==> src/rtl/ysyx_23060072_wb_arbiter.sv <==
// Round-robin arbiter sharing the register-file write port between NREQ writeback
// sources; the winner is registered onto the wb_* outputs with one cycle of latency.
module ysyx_23060072_wb_arbiter #(
  parameter int NREQ = 4,
  parameter int AW   = 5,
  parameter int DW   = 32,
  localparam int SW  = $clog2(NREQ)
) (
  input  logic              clk,
  input  logic              rst,
  input  logic              stall_i,
  input  logic [NREQ-1:0]   req_valid_i,
  input  logic [NREQ*AW-1:0] req_addr_i,
  input  logic [NREQ*DW-1:0] req_data_i,
  output logic [NREQ-1:0]   req_ready_o,
  output logic              wb_flag_o,
  output logic [AW-1:0]     wb_addr_o,
  output logic [DW-1:0]     wb_data_o,
  output logic [SW-1:0]     wb_src_o
);

  logic [SW-1:0] last_q;
  logic          wb_flag_q;
  logic [AW-1:0] wb_addr_q;
  logic [DW-1:0] wb_data_q;
  logic [SW-1:0] wb_src_q;

  logic          grant_found_d;
  logic [SW-1:0] grant_idx_d;
  logic [SW-1:0] probe_idx;
  logic [AW-1:0] win_addr_d;
  logic [DW-1:0] win_data_d;

  function automatic logic [SW-1:0] rr_index(input logic [SW-1:0] base, input int k);
    int s;
    s = (int'(base) + k) % NREQ;
    return SW'(s);
  endfunction

  // Search starts one past the last winner, so the most recently served requester
  // has the lowest priority in the next cycle.
  always_comb begin
    // NOTE: every combinational output gets a default first so no latch is inferred.
    grant_found_d = 1'b0;
    grant_idx_d   = '0;
    probe_idx     = '0;
    if (!stall_i && !rst) begin
      for (int k = 1; k <= NREQ; k++) begin
        probe_idx = rr_index(last_q, k);
        if (!grant_found_d && req_valid_i[probe_idx]) begin
          grant_found_d = 1'b1;
          grant_idx_d   = probe_idx;
        end
      end
    end
  end

  always_comb begin
    req_ready_o              = '0;
    req_ready_o[grant_idx_d] = grant_found_d;
    win_addr_d               = req_addr_i[grant_idx_d*AW +: AW];
    win_data_d               = req_data_i[grant_idx_d*DW +: DW];
  end

  // NOTE: state registers use non-blocking assignments so all of them update
  // together from the values seen before the edge.
  always_ff @(posedge clk or posedge rst) begin
    if (rst) begin
      last_q    <= SW'(NREQ - 1);
      wb_flag_q <= 1'b0;
      wb_addr_q <= '0;
      wb_data_q <= '0;
      wb_src_q  <= '0;
    end else begin
      wb_flag_q <= 1'b0;
      if (grant_found_d) begin
        // x0 requests are consumed and advance the pointer but never write.
        last_q    <= grant_idx_d;
        wb_flag_q <= (win_addr_d != '0);
        wb_addr_q <= win_addr_d;
        wb_data_q <= win_data_d;
        wb_src_q  <= grant_idx_d;
      end
    end
  end

  assign wb_flag_o = wb_flag_q;
  assign wb_addr_o = wb_addr_q;
  assign wb_data_o = wb_data_q;
  assign wb_src_o  = wb_src_q;

endmodule

==> config.mk <==
export PLATFORM = asap7
export DESIGN_NAME = ysyx_23060072_wb_arbiter
export DESIGN_NICKNAME = d
export VERILOG_FILES = /design/src/rtl/ysyx_23060072_wb_arbiter.sv
export SDC_FILE = /design/constraint.sdc
export NUM_CORES = 1
export LEC_CHECK = 0
export BUFFER_PORTS_ARGS = -buffer_cell BUFx2_ASAP7_75t_R
export CAP_MARGIN = 10
export CORE_MARGIN = 2.5
export CORE_UTILIZATION = 48
export CORNER = TC
export CTS_BUF_LIST = BUFx8_ASAP7_75t_R
export DETAILED_ROUTE_END_ITERATION = 6
export PLACE_DENSITY_LB_ADDON = 0.3
export SETUP_SLACK_MARGIN = 15.0
export SKIP_CTS_REPAIR_TIMING = 1
export SLEW_MARGIN = 5
export SYNTH_ARGS = -nofsm -noshare
export SYNTH_HDL_FRONTEND = slang
export SYNTH_SLANG_ARGS = --single-unit
==> constraint.sdc <==
# times in ps, capacitances in fF
create_clock -name clk -period 425 [get_ports clk]
set_clock_uncertainty 15 [all_clocks]
set_input_delay 21.25 -clock clk [delete_from_list [all_inputs] [get_ports clk]]
set_output_delay 21.25 -clock clk [all_outputs]
set_load 3 [all_outputs]
==> asap7_excerpts/config.mk <==
# From asap7/config.mk (excerpt)
# The design's config.mk overrides what is set with ?=.
export DONT_USE_CELLS          = *x1p*_ASAP7* *xp*_ASAP7*
export DONT_USE_CELLS          += SDF* ICG*
export MIN_ROUTING_LAYER       ?= M2
export MIN_CLK_ROUTING_LAYER   ?= M4
export MAX_ROUTING_LAYER       ?= M7
==> asap7_excerpts/tech.lef <==
# From asap7/lef/asap7_tech_1x_201209.lef (excerpt)
LAYER M2
  TYPE ROUTING ;
  DIRECTION HORIZONTAL ;
  WIDTH 0.018 ;
  PITCH 0.045 0.036 ;
END M2
LAYER M3
  TYPE ROUTING ;
  DIRECTION VERTICAL ;
  PITCH 0.036 ;
  WIDTH 0.018 ;
END M3
LAYER M4
  TYPE ROUTING ;
  DIRECTION HORIZONTAL ;
  PITCH 0.048 ;
  WIDTH 0.024 ;
END M4
LAYER M5
  TYPE ROUTING ;
  DIRECTION VERTICAL ;
  PITCH 0.048 ;
  WIDTH 0.024 ;
END M5
LAYER M6
  TYPE ROUTING ;
  DIRECTION HORIZONTAL ;
  PITCH 0.064 ;
  WIDTH 0.032 ;
END M6
LAYER M7
  TYPE ROUTING ;
  DIRECTION VERTICAL ;
  PITCH 0.064 ;
  WIDTH 0.032 ;
  TYPE ROUTING ;
  DIRECTION VERTICAL ;
END M7
# From asap7/lef/asap7sc7p5t_28_R_1x_220121a.lef (excerpt)
SITE asap7sc7p5t
  CLASS CORE ;
  SIZE 0.054 BY 0.270 ;
END asap7sc7p5t
==> asap7_excerpts/setRC.tcl <==
# From asap7/setRC.tcl (excerpt)
# Resistance in kohm and capacitance in fF, per um of wire. Final timing uses extracted values instead.
set_layer_rc -layer M2 -resistance 4.62311E-02 -capacitance 1.84542E-01
set_layer_rc -layer M3 -resistance 3.63251E-02 -capacitance 1.53955E-01
set_layer_rc -layer M4 -resistance 2.03083E-02 -capacitance 1.89434E-01
set_layer_rc -layer M5 -resistance 1.93005E-02 -capacitance 1.71593E-01
set_layer_rc -layer M6 -resistance 1.18619E-02 -capacitance 1.76146E-01
set_layer_rc -layer M7 -resistance 1.25311E-02 -capacitance 1.47030E-01
set_wire_rc -signal -resistance 3.23151E-02 -capacitance 1.73323E-01
set_wire_rc -clock -resistance 5.13971E-02 -capacitance 1.44549E-01
==> asap7_excerpts/cells.lib <==
/* An excerpt, not the whole library; the values are those that the flow read. Cells: for some kinds
   of gate, the type with the most instances after synthesis of the first run. Some cells of the
   worst setup path after synthesis of the first run are included. Delay tables are given for some
   arcs of that path, cut to the rows and columns near its slews and loads. The other tables are
   samples, cut to their first index points. Units and nominal conditions, the same in each file,
   are given once. Other cells, attributes and tables are omitted. */
/* asap7/lib/NLDM/asap7sc7p5t_AO_RVT_TT_nldm_211120.lib.gz */
library (asap7sc7p5t_AO_RVT_TT_nldm_211120) {
  delay_model : table_lookup;
  capacitive_load_unit (1,ff);
  leakage_power_unit : "1pW";
  time_unit : "1ps";
  voltage_unit : "1V";
  nom_temperature : 25;
  nom_voltage : 0.7;
  operating_conditions (PVT_0P7V_25C) {
    process : 1;
    temperature : 25;
    voltage : 0.7;
  }
  lu_table_template (delay_template_7x7_x1) {
    variable_1 : input_net_transition;
    variable_2 : total_output_net_capacitance;
  }
  power_lut_template (power_template_7x7_x1) {
    variable_1 : input_transition_time;
    variable_2 : total_output_net_capacitance;
  }
  cell (AO21x1_ASAP7_75t_R) {
    area : 0.08748;
    leakage_power () {
      value : 121.333;
    }
    pin (Y) {
      direction : output;
      function : "(A1 * A2) + (B)";
      max_capacitance : 46.08;
      timing () {
        related_pin : "A1";
        timing_sense : positive_unate;
        timing_type : combinational;
        cell_rise (delay_template_7x7_x1) {
          index_1 ("20, 40");
          index_2 ("0.72, 1.44, 2.88");
          values ( \
            "20.0007, 23.3056, 29.3142", \
            "23.2077, 26.5691, 32.6803" \
          );
        }
      }
      internal_power () {
        related_pin : "B";
        when : "(!A1 * !A2)";
        rise_power (power_template_7x7_x1) {
          index_1 ("5, 10, 20");
          index_2 ("0.72, 1.44");
          values ( \
            "0.101072, 0.105126", \
            "0.096912, 0.100737", \
            "0.092836, 0.0960597" \
          );
        }
      }
    }
    pin (A1) {
      direction : input;
      capacitance : 0.556025;
    }
    pin (A2) {
      direction : input;
      capacitance : 0.57002;
    }
    pin (B) {
      direction : input;
      capacitance : 0.570737;
    }
  }
  cell (AO21x2_ASAP7_75t_R) {
    area : 0.10206;
    pin (Y) {
      direction : output;
      function : "(A1 * A2) + (B)";
      max_capacitance : 92.16;
      timing () {
        related_pin : "A2";
        timing_sense : positive_unate;
        timing_type : combinational;
        cell_fall (delay_template_7x7_x1) {
          index_1 ("10, 20");
          index_2 ("1.44, 2.88");
          values ( \
            "24.9563, 28.4278", \
            "28.0026, 31.4617" \
          );
        }
      }
    }
    pin (A1) {
      direction : input;
      capacitance : 0.556339;
    }
    pin (A2) {
      direction : input;
      capacitance : 0.5718;
    }
    pin (B) {
      direction : input;
      capacitance : 0.572446;
    }
  }
}
/* asap7/lib/NLDM/asap7sc7p5t_INVBUF_RVT_TT_nldm_220122.lib.gz */
library (asap7sc7p5t_INVBUF_RVT_TT_nldm_211120) {
  lu_table_template (delay_template_7x7_x1) {
    variable_1 : input_net_transition;
    variable_2 : total_output_net_capacitance;
  }
  cell (BUFx2_ASAP7_75t_R) {
    area : 0.0729;
    leakage_power () {
      value : 136.426;
    }
    pin (Y) {
      direction : output;
      function : "A";
      max_capacitance : 92.16;
    }
    pin (A) {
      direction : input;
      capacitance : 0.534279;
    }
  }
  cell (BUFx3_ASAP7_75t_R) {
    area : 0.08748;
    pin (Y) {
      direction : output;
      function : "A";
      max_capacitance : 92.16;
      timing () {
        related_pin : "A";
        timing_sense : positive_unate;
        timing_type : combinational;
        cell_fall (delay_template_7x7_x1) {
          index_1 ("10, 20");
          index_2 ("1.44, 2.88, 5.76");
          values ( \
            "18.3329, 20.5664, 24.3236", \
            "22.0225, 24.2364, 27.9728" \
          );
        }
      }
    }
    pin (A) {
      direction : input;
      capacitance : 0.62959;
    }
  }
  cell (INVx1_ASAP7_75t_R) {
    area : 0.04374;
    leakage_power () {
      value : 51.1588;
    }
    pin (Y) {
      direction : output;
      function : "!A";
      max_capacitance : 46.08;
      timing () {
        related_pin : "A";
        timing_sense : negative_unate;
        timing_type : combinational;
        cell_rise (delay_template_7x7_x1) {
          index_1 ("40, 80, 160");
          index_2 ("1.44, 2.88");
          values ( \
            "20.6986, 28.2361", \
            "28.1233, 38.7407", \
            "38.3047, 53.061" \
          );
        }
      }
    }
    pin (A) {
      direction : input;
      capacitance : 0.619928;
    }
  }
}
/* asap7/lib/NLDM/asap7sc7p5t_SEQ_RVT_TT_nldm_220123.lib */
library (asap7sc7p5t_SEQ_RVT_TT_nldm_220123) {
  lu_table_template (delay_template_7x7) {
    variable_1 : input_net_transition;
    variable_2 : total_output_net_capacitance;
  }
  power_lut_template (passive_power_template_7x1) {
    variable_1 : input_transition_time;
  }
  cell (DFFASRHQNx1_ASAP7_75t_R) {
    area : 0.37908;
    leakage_power () {
      value : 288.555;
    }
    pin (QN) {
      direction : output;
      function : "IQN";
      max_capacitance : 46.08;
      timing () {
        related_pin : "CLK";
        timing_sense : non_unate;
        timing_type : rising_edge;
        cell_fall (delay_template_7x7) {
          index_1 ("5, 10");
          index_2 ("2.88, 5.76");
          values ( \
            "67.2161, 80.6453", \
            "68.9454, 82.3745" \
          );
        }
      }
    }
    pin (CLK) {
      direction : input;
      capacitance : 0.462899;
      internal_power () {
        when : "(!D * !RESETN * !SETN * !QN)";
        rise_power (passive_power_template_7x1) {
          index_1 ("5, 10");
          values ( \
            "0.267014, 0.264108" \
          );
        }
      }
    }
    pin (D) {
      direction : input;
      capacitance : 0.561679;
    }
    pin (RESETN) {
      direction : input;
      capacitance : 0.73979;
    }
    pin (SETN) {
      direction : input;
      capacitance : 1.07945;
    }
    ff (IQN,IQNN) {
      clear : "!SETN";
      clocked_on : "CLK";
      next_state : "!D";
      preset : "!RESETN";
    }
  }
}
/* asap7/lib/NLDM/asap7sc7p5t_SIMPLE_RVT_TT_nldm_211120.lib.gz */
library (asap7sc7p5t_SIMPLE_RVT_TT_nldm_211120) {
  lu_table_template (delay_template_7x7_x1) {
    variable_1 : input_net_transition;
    variable_2 : total_output_net_capacitance;
  }
  cell (AND2x4_ASAP7_75t_R) {
    area : 0.1458;
    pin (Y) {
      direction : output;
      function : "(A * B)";
      max_capacitance : 184.32;
      timing () {
        related_pin : "A";
        timing_sense : positive_unate;
        timing_type : combinational;
        cell_fall (delay_template_7x7_x1) {
          index_1 ("40, 80, 160");
          index_2 ("2.88, 5.76");
          values ( \
            "31.4456, 34.5488", \
            "40.9609, 44.3947", \
            "54.641, 58.378" \
          );
        }
      }
    }
    pin (A) {
      direction : input;
      capacitance : 1.02282;
    }
    pin (B) {
      direction : input;
      capacitance : 0.986417;
    }
  }
  cell (AND3x1_ASAP7_75t_R) {
    area : 0.08748;
    leakage_power () {
      value : 100.76;
    }
    pin (Y) {
      direction : output;
      function : "(A * B * C)";
      max_capacitance : 46.08;
    }
    pin (A) {
      direction : input;
      capacitance : 0.589755;
    }
    pin (B) {
      direction : input;
      capacitance : 0.553015;
    }
    pin (C) {
      direction : input;
      capacitance : 0.55229;
    }
  }
}
=== Use of the excerpt's cells after synthesis of the first run ===
{| class="wikitable"
|+ Instances and area
! cell !! count !! total area (sq um)
|-
| AO21x1 || 57 || 4.986
|-
| AND3x1 || 50 || 4.374
|-
| INVx1 || 46 || 2.012
|-
| DFFASRHQNx1 || 42 || 15.921
|-
| AO21x2 || 18 || 1.837
|-
| BUFx2 || 17 || 1.239
|-
| BUFx3 || 8 || 0.700
|-
| AND2x4 || 2 || 0.292
|-
| types not in the excerpt (19) || 112 || 14.084
|-
| all cells || 352 || 45.446
|}

=== Slew, load and delay along the worst setup path after synthesis of the first run ===
No wires, ideal clock.

* Path kind: register to register
* Launch clock arrival: 0.0 ps

{| class="wikitable"
|+ Arc by arc
! cell !! arc !! edge in and out !! input slew (ps) !! load (fF) !! cell delay (ps)
|-
| DFFASRHQNx1 || CLK -> QN || rise -> fall || 0.0 || 3.44 || 68.1
|-
| INVx1 || A -> Y || fall -> rise || 41.7 || 2.44 || 26.4
|-
| AO21x1 || A1 -> Y || rise -> rise || 31.2 || 1.26 || 24.3
|-
| AOI221x1 || A2 -> Y || rise -> fall || 15.9 || 5.63 || 46.8
|-
| AND2x4 || A -> Y || fall -> fall || 81.9 || 5.03 || 43.9
|-
| BUFx3 || A -> Y || fall -> fall || 15.8 || 5.45 || 26.0
|-
| AO222x2 || C2 -> Y || fall -> fall || 16.9 || 0.57 || 41.0
|-
| AO21x2 || A2 -> Y || fall -> fall || 12.7 || 0.56 || 23.6
|}

* Data arrival time: 300.1 ps
* Required time: 401.6 ps
* Setup slack: 101.5 ps

==> impl_results.md, run 1 <==
* Worst-Skew Late Latency at 49 ps
* Crit Path Class: flop to output pin
* Iter 0 DRT Violations at 166
* Die Y at 14.7 um
* Std cell rows at 35
* Most frequent cells in the layout: BUFx2 (198), AO21x1 (57), AND3x1 (50)
* Worst Path Required at 389 ps
* Slew @ Worst Pin at 194 ps
* Final Non-Filler Cells at 645
* Critical Path Start Type: flop
* Arrival time worst endpoint at 350 ps
* Placed Cells at 636
* Worst reg2reg path endpoint: wb_data_o[29]
* Cell area after synthesis at 45.4 um2
* Worst Setup End Kind: output pin
* Final total power at 0.451 mW
* Netlist cell types at 27
* Top cells by area, synth: DFFASRHQNx1 (35%), AO222x2 (12%), AO21x1 (11%), AND3x1 (9.6%), AND2x2 (6.9%)
* Largest net degree at the start of global routing at 43
* Dpl cell area at 61.6 um2
* Hold Vio Cnt, Final at 0
* First-pass GRT wire length at 2300 um
* GRT Overall Usage at 0.0851
* PortBufs at 198
* 1st-pass router iterations at 4
* Synth Warn # at 1
* Top layer in use: M5
* Post-layout min period at 386 ps
* Flop pwr share at 0.301
* Final period util at 0.908
* Die extent in x at 14.7 um
* F_max at 2590 MHz
* Gpl congestion at 0.551
* Max-cap viol count at 0
* Crit-path slowest cell: DFFASRHQNx1
* Final net count at 729
* Initial core utilization at 0.498
* Relative slew slack at 0.393
* Clock sinks at 42
* Commonest non-fill, non-tap cell in the layout: BUFx2
* Inserted Clock Buffers at 5
* Int Pwr at 0.289 mW
* M3 Wirelength at 632 um
* Share of the synthesized area in the top cell type at 0.350
* Worst Reg-to-Reg Cells at 6
* Status: complete, no violations
* Sw power at 0.162 mW
* Multi-input logic area at 25.0 um2
* Crit path max fanout at 20
* Vias in the first global route at 4228
* H-tree depth at 2
* Synthesized instance count at 352
* TritonCTS clock tree: built
* Reg2reg start: last_q[1]
* Vias after detailed routing at 4439
* Final Setup Violations at 0
* CTS root buf: BUFx8
* Max incr delay on CP at 83 ps
* Fillers at 523
* Peak VDD IR at 0.00269 V
* Io pins at 199
* Clock power frac at 0.202
* Avg Cell Area, Syn at 0.129 um2
* DRT antenna net count at 0
* Final TNS setup at 0 ps
* #FFs+latches synth at 42
* RSZ-0062 raised after global routing: no
* Share of cells above drive strength 1 at 0.548
* Synth async-reset ratio at 1.00
* Net Sw Frac at 0.360
* WL final at 1630 um
* M2 WL at 470 um
* Commonest register cell after synthesis: DFFASRHQNx1
* Via density per instance at 6.88
* WL M4 at 318 um
* Pwr Density at 7180 nW/um2
* Min-Delay Path Class: input port to asynchronous set/reset pin
* Synthesis-to-layout area growth at 38.3%
* Layout Cell Area excl Fill at 62.9 um2
* Max clock buf depth at 2
* DRC violations left at 0
* P_leak at 45.0 nW
* Die area at 217 um2
* Area leader, netlist: DFFASRHQNx1
* Wire per inst at 2.53 um
* Combinational Power Share at 0.498
* Layout Utilization at 0.688
* Worst R2R Setup Slack at 63 ps
* Register area at 15.9 um2
* Reg clk slew, reported paths at 17 ps
* DPL Wire Length at 1320 um
* Diodes inserted at 0
* CP cell instances: AND3x1, OAI22x1, NAND2x2, OA21x2, AND2x2, BUFx2
* Core Area at 91.3 um2
* Sequential fraction of the synthesis area at 0.350
* Overflow after GRT at 0
* Final Max Tran Viols at 0
flip-flops by register name, indices dropped and copies added, names as in the netlist:
register and count:
last_q 2, wb_addr_o 5, wb_data_o 32, wb_flag_o 1
wb_src_o 2
power by group through the flow:
stage	clock [mW]	sequential (mW)	combinational, mW
CTS	0.0917	0.136	0.225
global placement	0	0.138	0.222
global route	0.0947	0.137	0.235
floorplan	0	0.136	0.168
finish	0.0910	0.136	0.225
detailed placement	0	0.138	0.224
routing by layer:
| metal | track usage | vias to the layer above |
|---|---|---|
| M2 | 0.146 | 2211 |
| M7 | 0 | - |
| M6 | 0 | 0 |
| M5 | 0.0629 | 0 |
| M1 | - | 1692 |
| M3 | 0.144 | 412 |
| M4 | 0.0737 | 124 |
how the worst max path moves through the flow:
stage / slack (ps) / startpoint / end / cells after the start
6_report: 39 / last_q[0] / req_ready_o[0] / 6
4_1_cts: 21 / last_q[0] / req_ready_o[0] / 6
5_1_grt: 26 / last_q[1] / req_ready_o[2] / 5
2_1_floorplan: 101 / last_q[1] / wb_data_o[1] / 7
3_5_place_dp: 73 / last_q[0] / wb_data_o[14] / 6
3_3_place_gp: 82 / last_q[0] / wb_data_o[13] / 6
logic make-up (layout without fill, tap and decap cells):
| kind of cell | Yosys count | after routing | synth area share |
|---|---|---|---|
| AND/OR/NAND/NOR | 103 | 103 | 0.204 |
| buffers and inverters | 76 | 257 | 0.102 |
| other | 1 | 42 | 0.000962 |
| AO/OA/AOI/OAI | 130 | 131 | 0.343 |
| flip-flops | 42 | 42 | 0.350 |
metrics by stage:
step	hold WS (ps)	worst slack, ps
CTS	1.84	21.3
detailed placement	54.8	73.0
finish	1.27	38.9
floorplan	38.0	101
global route	0.206	25.8
global placement	54.9	82.2
cell type report:
type | instances | share of cell area
repair buffers | 203 | 0.237
inverters | 46 | 0.0322
well taps | 70 | 0.0325
clock inverters | 2 | 0.00232
tie cells | 42 | 0.0292
multi-input cells | 234 | 0.397
flip-flops and latches | 42 | 0.253
clock buffers | 6 | 0.0167
cell usage after synthesis, types with 5 or more instances:
library cell  number
BUFx2             17
AND2x2            36
AND3x1            50
AO221x1            7
AO21x1            57
DFFASRHQNx1       42
AO222x2           32
INVx1             46
OA21x2             7
OR4x1              5
AO21x2            18
BUFx3              8
critical path, delay by kind of cell (launching register included):
| family | cells | cell delay, ps |
|---|---|---|
| DFF | 1 | 83 |
| AOI/OAI and AO/OA | 2 | 74 |
| and+or+nand+nor | 3 | 112 |
| buffers and inverters | 1 | 24 |
Note: power is estimated with default switching activity, not from simulation.
==> run 2: changes to the inputs <==
==> constraint.sdc (replaced) <==
# times in ps, capacitances in fF
create_clock -name clk -period 413 [get_ports clk]
set_clock_uncertainty 15 [all_clocks]
set_input_delay 20.65 -clock clk [delete_from_list [all_inputs] [get_ports clk]]
set_output_delay 20.65 -clock clk [all_outputs]
set_load 3 [all_outputs]
==> impl_results.md, run 2 (synthesis results as in run 1) <==
* Status: complete, no violations
* Reg clk slew, reported paths at 17 ps
* Post-layout min period at 390 ps
* Final Setup Violations at 0
* Critical Path Start Type: flop
* WL final at 1630 um
* Iter 0 DRT Violations at 152
* Max reg flops at 32
* Final period util at 0.944
* Crit path max fanout at 26
* Vias in the first global route at 4232
* Commonest non-fill, non-tap cell in the layout: BUFx2
* Clock sinks at 42
* Share of cells above drive strength 1 at 0.548
* Final TNS setup at 0 ps
* Fillers at 559
* Final total power at 0.459 mW
* Gpl congestion at 0.555
* Reg2reg start: last_q[1]
* Max-cap viol count at 0
* Synthesis-to-layout area growth at 38.6%
* Io pins at 199
* Worst-Skew Late Latency at 48 ps
* Diodes inserted at 0
* Worst reg2reg path endpoint: wb_data_o[22]
* Placed Cells at 637
* Largest net degree at the start of global routing at 43
* Slew @ Worst Pin at 198 ps
* Hold Vio Cnt, Final at 0
* Register area at 15.9 um2
* Die extent in x at 14.7 um
* Most frequent cells in the layout: BUFx2 (200), AO21x1 (57), AND3x1 (50)
* Pwr Density at 7290 nW/um2
* Relative slew slack at 0.382
* Worst R2R Setup Slack at 51 ps
* Vias after detailed routing at 4495
* TritonCTS clock tree: built
* Wire per inst at 2.52 um
* H-tree depth at 2
* First-pass GRT wire length at 2300 um
* GRT Overall Usage at 0.0850
* Layout Cell Area excl Fill at 63.0 um2
* Die area at 217 um2
* F_max at 2570 MHz
* DPL Wire Length at 1330 um
* Dpl cell area at 61.6 um2
* Final Max Tran Viols at 0
* CTS root buf: BUFx8
* M2 WL at 458 um
* PortBufs at 198
* M3 Wirelength at 638 um
* Std cell rows at 35
* WL M4 at 324 um
* DRC violations left at 0
* Final net count at 732
* Inserted Clock Buffers at 5
* Initial core utilization at 0.498
* Max clock buf depth at 2
* Core Area at 91.3 um2
* Arrival time worst endpoint at 354 ps
* Setup crit end: req_ready_o[2]
* Worst Reg-to-Reg Cells at 6
* Via density per instance at 6.94
* DRT antenna net count at 0
* Final Non-Filler Cells at 648
* Hold depth at 3
* Die Y at 14.7 um
* Peak VDD IR at 0.00232 V
* Worst Setup End Kind: output pin
* Crit Path Class: flop to output pin
* Multi-input logic area at 25.0 um2
* Min-Delay Path Class: input port to flop
* Overflow after GRT at 0
* 1st-pass router iterations at 4
* RSZ-0062 raised after global routing: no
* P_leak at 45.0 nW
* Worst Path Required at 377 ps
* Critical Path Start: last_q[1]
-- run 2: cell count changes in the layout (fill, tap and decap cells not counted), sizes merged --
cell  before  now
BUF      209  211
INV       48   49
-- run 2: critical path, stage by stage, from the launching register on --
cell	delay, ps
DFFASRHQNx1	77
INVx1	30
AO21x1	26
AO221x1	49
OA21x2	66
BUFx2	43
-- run 2: cell type report --
| class | count | share of cell area |
|---|---|---|
| Inverter | 46 | 0.0322 |
| Tie cell | 42 | 0.0292 |
| Multi-Input combinational cell | 234 | 0.396 |
| Timing Repair Buffer | 206 | 0.240 |
| Tap cell | 70 | 0.0324 |
| Sequential cell | 42 | 0.253 |
| Clock buffer | 5 | 0.0139 |
| Clock inverter | 3 | 0.00324 |
-- run 2: power breakdown --
group / internal [mW] / leakage, nW / switching [mW]
registers: 0.130 / 7.08 / 0.00925
clock network: 0.0439 / 1.40 / 0.0440
logic: 0.116 / 36.6 / 0.115
-- run 2: through the flow --
step	hold WS, ps	util	setup WS, ps
floorplan	37.4	-	89.5
global placement	54.7	0.675	69.4
detailed placement	54.7	0.675	60.8
CTS	0.925	0.687	9.19
global route	0.261	0.689	15.3
finish	1.41	0.689	23.3
-- run 2: worst min-delay path by stage --
stage,start,end
floorplan,req_data_i[32],wb_data_o[0]
finish,req_data_i[55],wb_data_o[23]
CTS,req_data_i[32],wb_data_o[0]
detailed placement,wb_addr_o[3],wb_addr_o[3]
global route,req_data_i[55],wb_data_o[23]
global placement,req_data_i[32],wb_data_o[0]
-- run 2: layer usage --
| layer | vias to the layer above | GRT usage | part of all wire |
|---|---|---|---|
| M1 | 1698 | - | - |
| M2 | 2249 | 0.146 | 0.28 |
| M3 | 427 | 0.145 | 0.39 |
| M4 | 121 | 0.0721 | 0.20 |
| M5 | 0 | 0.0640 | 0.13 |
| M6 | 0 | 0 | 0 |
| M7 | - | 0 | 0 |
==> run 3: changes to the inputs <==
--- a/config.mk
+++ b/config.mk
@@ -7,8 +7,10 @@
 export LEC_CHECK = 0
 export BUFFER_PORTS_ARGS = -buffer_cell BUFx2_ASAP7_75t_R
 export CAP_MARGIN = 10
+export CELL_PAD_IN_SITES_DETAIL_PLACEMENT = 1
+export CELL_PAD_IN_SITES_GLOBAL_PLACEMENT = 1
 export CORE_MARGIN = 2.5
-export CORE_UTILIZATION = 48
+export CORE_UTILIZATION = 35
 export CORNER = TC
 export CTS_BUF_LIST = BUFx8_ASAP7_75t_R
 export DETAILED_ROUTE_END_ITERATION = 6
==> impl_results.md, run 3 (synthesis results as in run 1) <==
* Vias after detailed routing at 4603
* H-tree depth at 2
* Critical Path Start Type: flop
* Core Area at 126 um2
* TritonCTS clock tree: built
* Post-layout min period at 387 ps
* Vias in the first global route at 4437
* Sw power at 0.172 mW
* DPL Wire Length at 1480 um
* Net Sw Frac at 0.370
* Initial core utilization at 0.362
* Share of cells above drive strength 1 at 0.551
* RSZ-0062 raised after global routing: no
* Crit Path Class: flop to output pin
* Final period util at 0.938
* P_leak at 45.6 nW
* Final Max Tran Viols at 0
* Flop pwr share at 0.299
* CP cell instances: INVx1, AO21x1, AO221x1, OA21x2, AND2x2, BUFx2
* PortBufs at 198
* Status: complete, but fails checks
* Peak VDD IR at 0.00211 V
* Final TNS setup at 0 ps
* Reg clk slew, reported paths at 18 ps
* Most frequent cells in the layout: BUFx2 (199), AO21x1 (57), AND3x1 (50)
* Max-cap viol count at 0
* Arrival time worst endpoint at 352 ps
* Std cell rows at 41
* Pwr Density at 7320 nW/um2
* Relative slew slack at 0.365
* Iter 0 DRT Violations at 138
* DRT antenna net count at 0
* Int Pwr at 0.293 mW
* Max reg flops at 32
* Wire per inst at 2.78 um
* Gpl congestion at 0.529
* Die Y at 16.4 um
* Worst Setup End Kind: output pin
* Die area at 269 um2
* CP top delay family: compound AO/OA/AOI/OAI gates
* Failing checks: negative hold slack
* Clock power frac at 0.188
* Worst-Skew Late Latency at 49 ps
* CTS root buf: BUFx8
* First-pass GRT wire length at 2540 um
* Final Setup Violations at 0
* Io pins at 199
* WL final at 1840 um
* Dpl cell area at 62.1 um2
* Die extent in x at 16.4 um
* Hold WS at -0.0684 ps
* Inserted Clock Buffers at 5
* Max clock buf depth at 2
* Slew @ Worst Pin at 203 ps
* GRT Overall Usage at 0.0777
* Largest net degree at the start of global routing at 43
* Max incr delay on CP at 77 ps
* Buf+Inv Stages, Crit Path at 2
* Hold Vio Cnt, Final at 1
* F_max at 2580 MHz
* Via density per instance at 6.94
* Crit-path slowest cell: DFFASRHQNx1
* Crit path max fanout at 13
* Clock sinks at 42
* DRC violations left at 0
* Diodes inserted at 0
* 1st-pass router iterations at 3
* Worst Path Required at 377 ps
* Synthesis-to-layout area growth at 40.1%
* Final net count at 735
* Min-Delay Path Class: input port to asynchronous set/reset pin
* Commonest non-fill, non-tap cell in the layout: BUFx2
* Overflow after GRT at 0
* Fillers at 952
* Combinational Power Share at 0.513
* Layout Cell Area excl Fill at 63.7 um2
run 3: final cells by class:
class | count | area (um2) | share of cell area
Sequential cell | 42 | 15.9 | 0.250
Tap cell | 82 | 2.39 | 0.0376
Timing Repair Buffer | 208 | 15.4 | 0.241
Multi-Input combinational cell | 235 | 25.1 | 0.394
Tie cell | 42 | 1.84 | 0.0289
Inverter | 46 | 2.03 | 0.0318
Clock buffer | 5 | 0.875 | 0.0137
Clock inverter | 3 | 0.204 | 0.00321
run 3: power by group through the flow:
stage               clock (mW)  sequential (mW)  combinational, mW
CTS                     0.0891            0.140              0.237
floorplan                    0            0.140              0.173
global placement             0            0.142              0.233
detailed placement           0            0.142              0.236
global route            0.0924            0.140              0.251
finish                  0.0874            0.139              0.239
run 3: stage by stage:
step	hold WS, ps	util	cells	setup WS [ps]	power, mW
3_5_place_dp	55.0	0.495	650	44.8	0.378
3_3_place_gp	54.6	0.495	650	53.1	0.375
2_1_floorplan	37.4	-	393	89.5	0.313
6_report	-0.0684	0.507	663	25.6	0.466
4_1_cts	-0.426	0.504	658	8.09	0.466
5_1_grt	0.0898	0.507	663	17.7	0.484
run 3: worst paths after layout:
kind,start,end,slack (ps),cells after the start
setup / recovery,last_q[1],req_ready_o[0],26,6
hold / removal,rst,wb_addr_o[4],-0.07,2
setup reg to reg,last_q[1],wb_data_o[21],54,6
hold reg to reg,wb_addr_o[3],wb_addr_o[3],55,2
max in group asynchronous,rst,last_q[0],306,2
min in group clk,req_data_i[49],wb_data_o[17],0.7,3
run 3: routing by layer:
layer  track usage  vias to the layer above  wire [um]
M1               -                     1706          -
M2           0.138                     2401        569
M3           0.135                      377        738
M4          0.0642                      119        336
M5          0.0520                        0        199
M6               0                        0          0
M7               0                        -          0
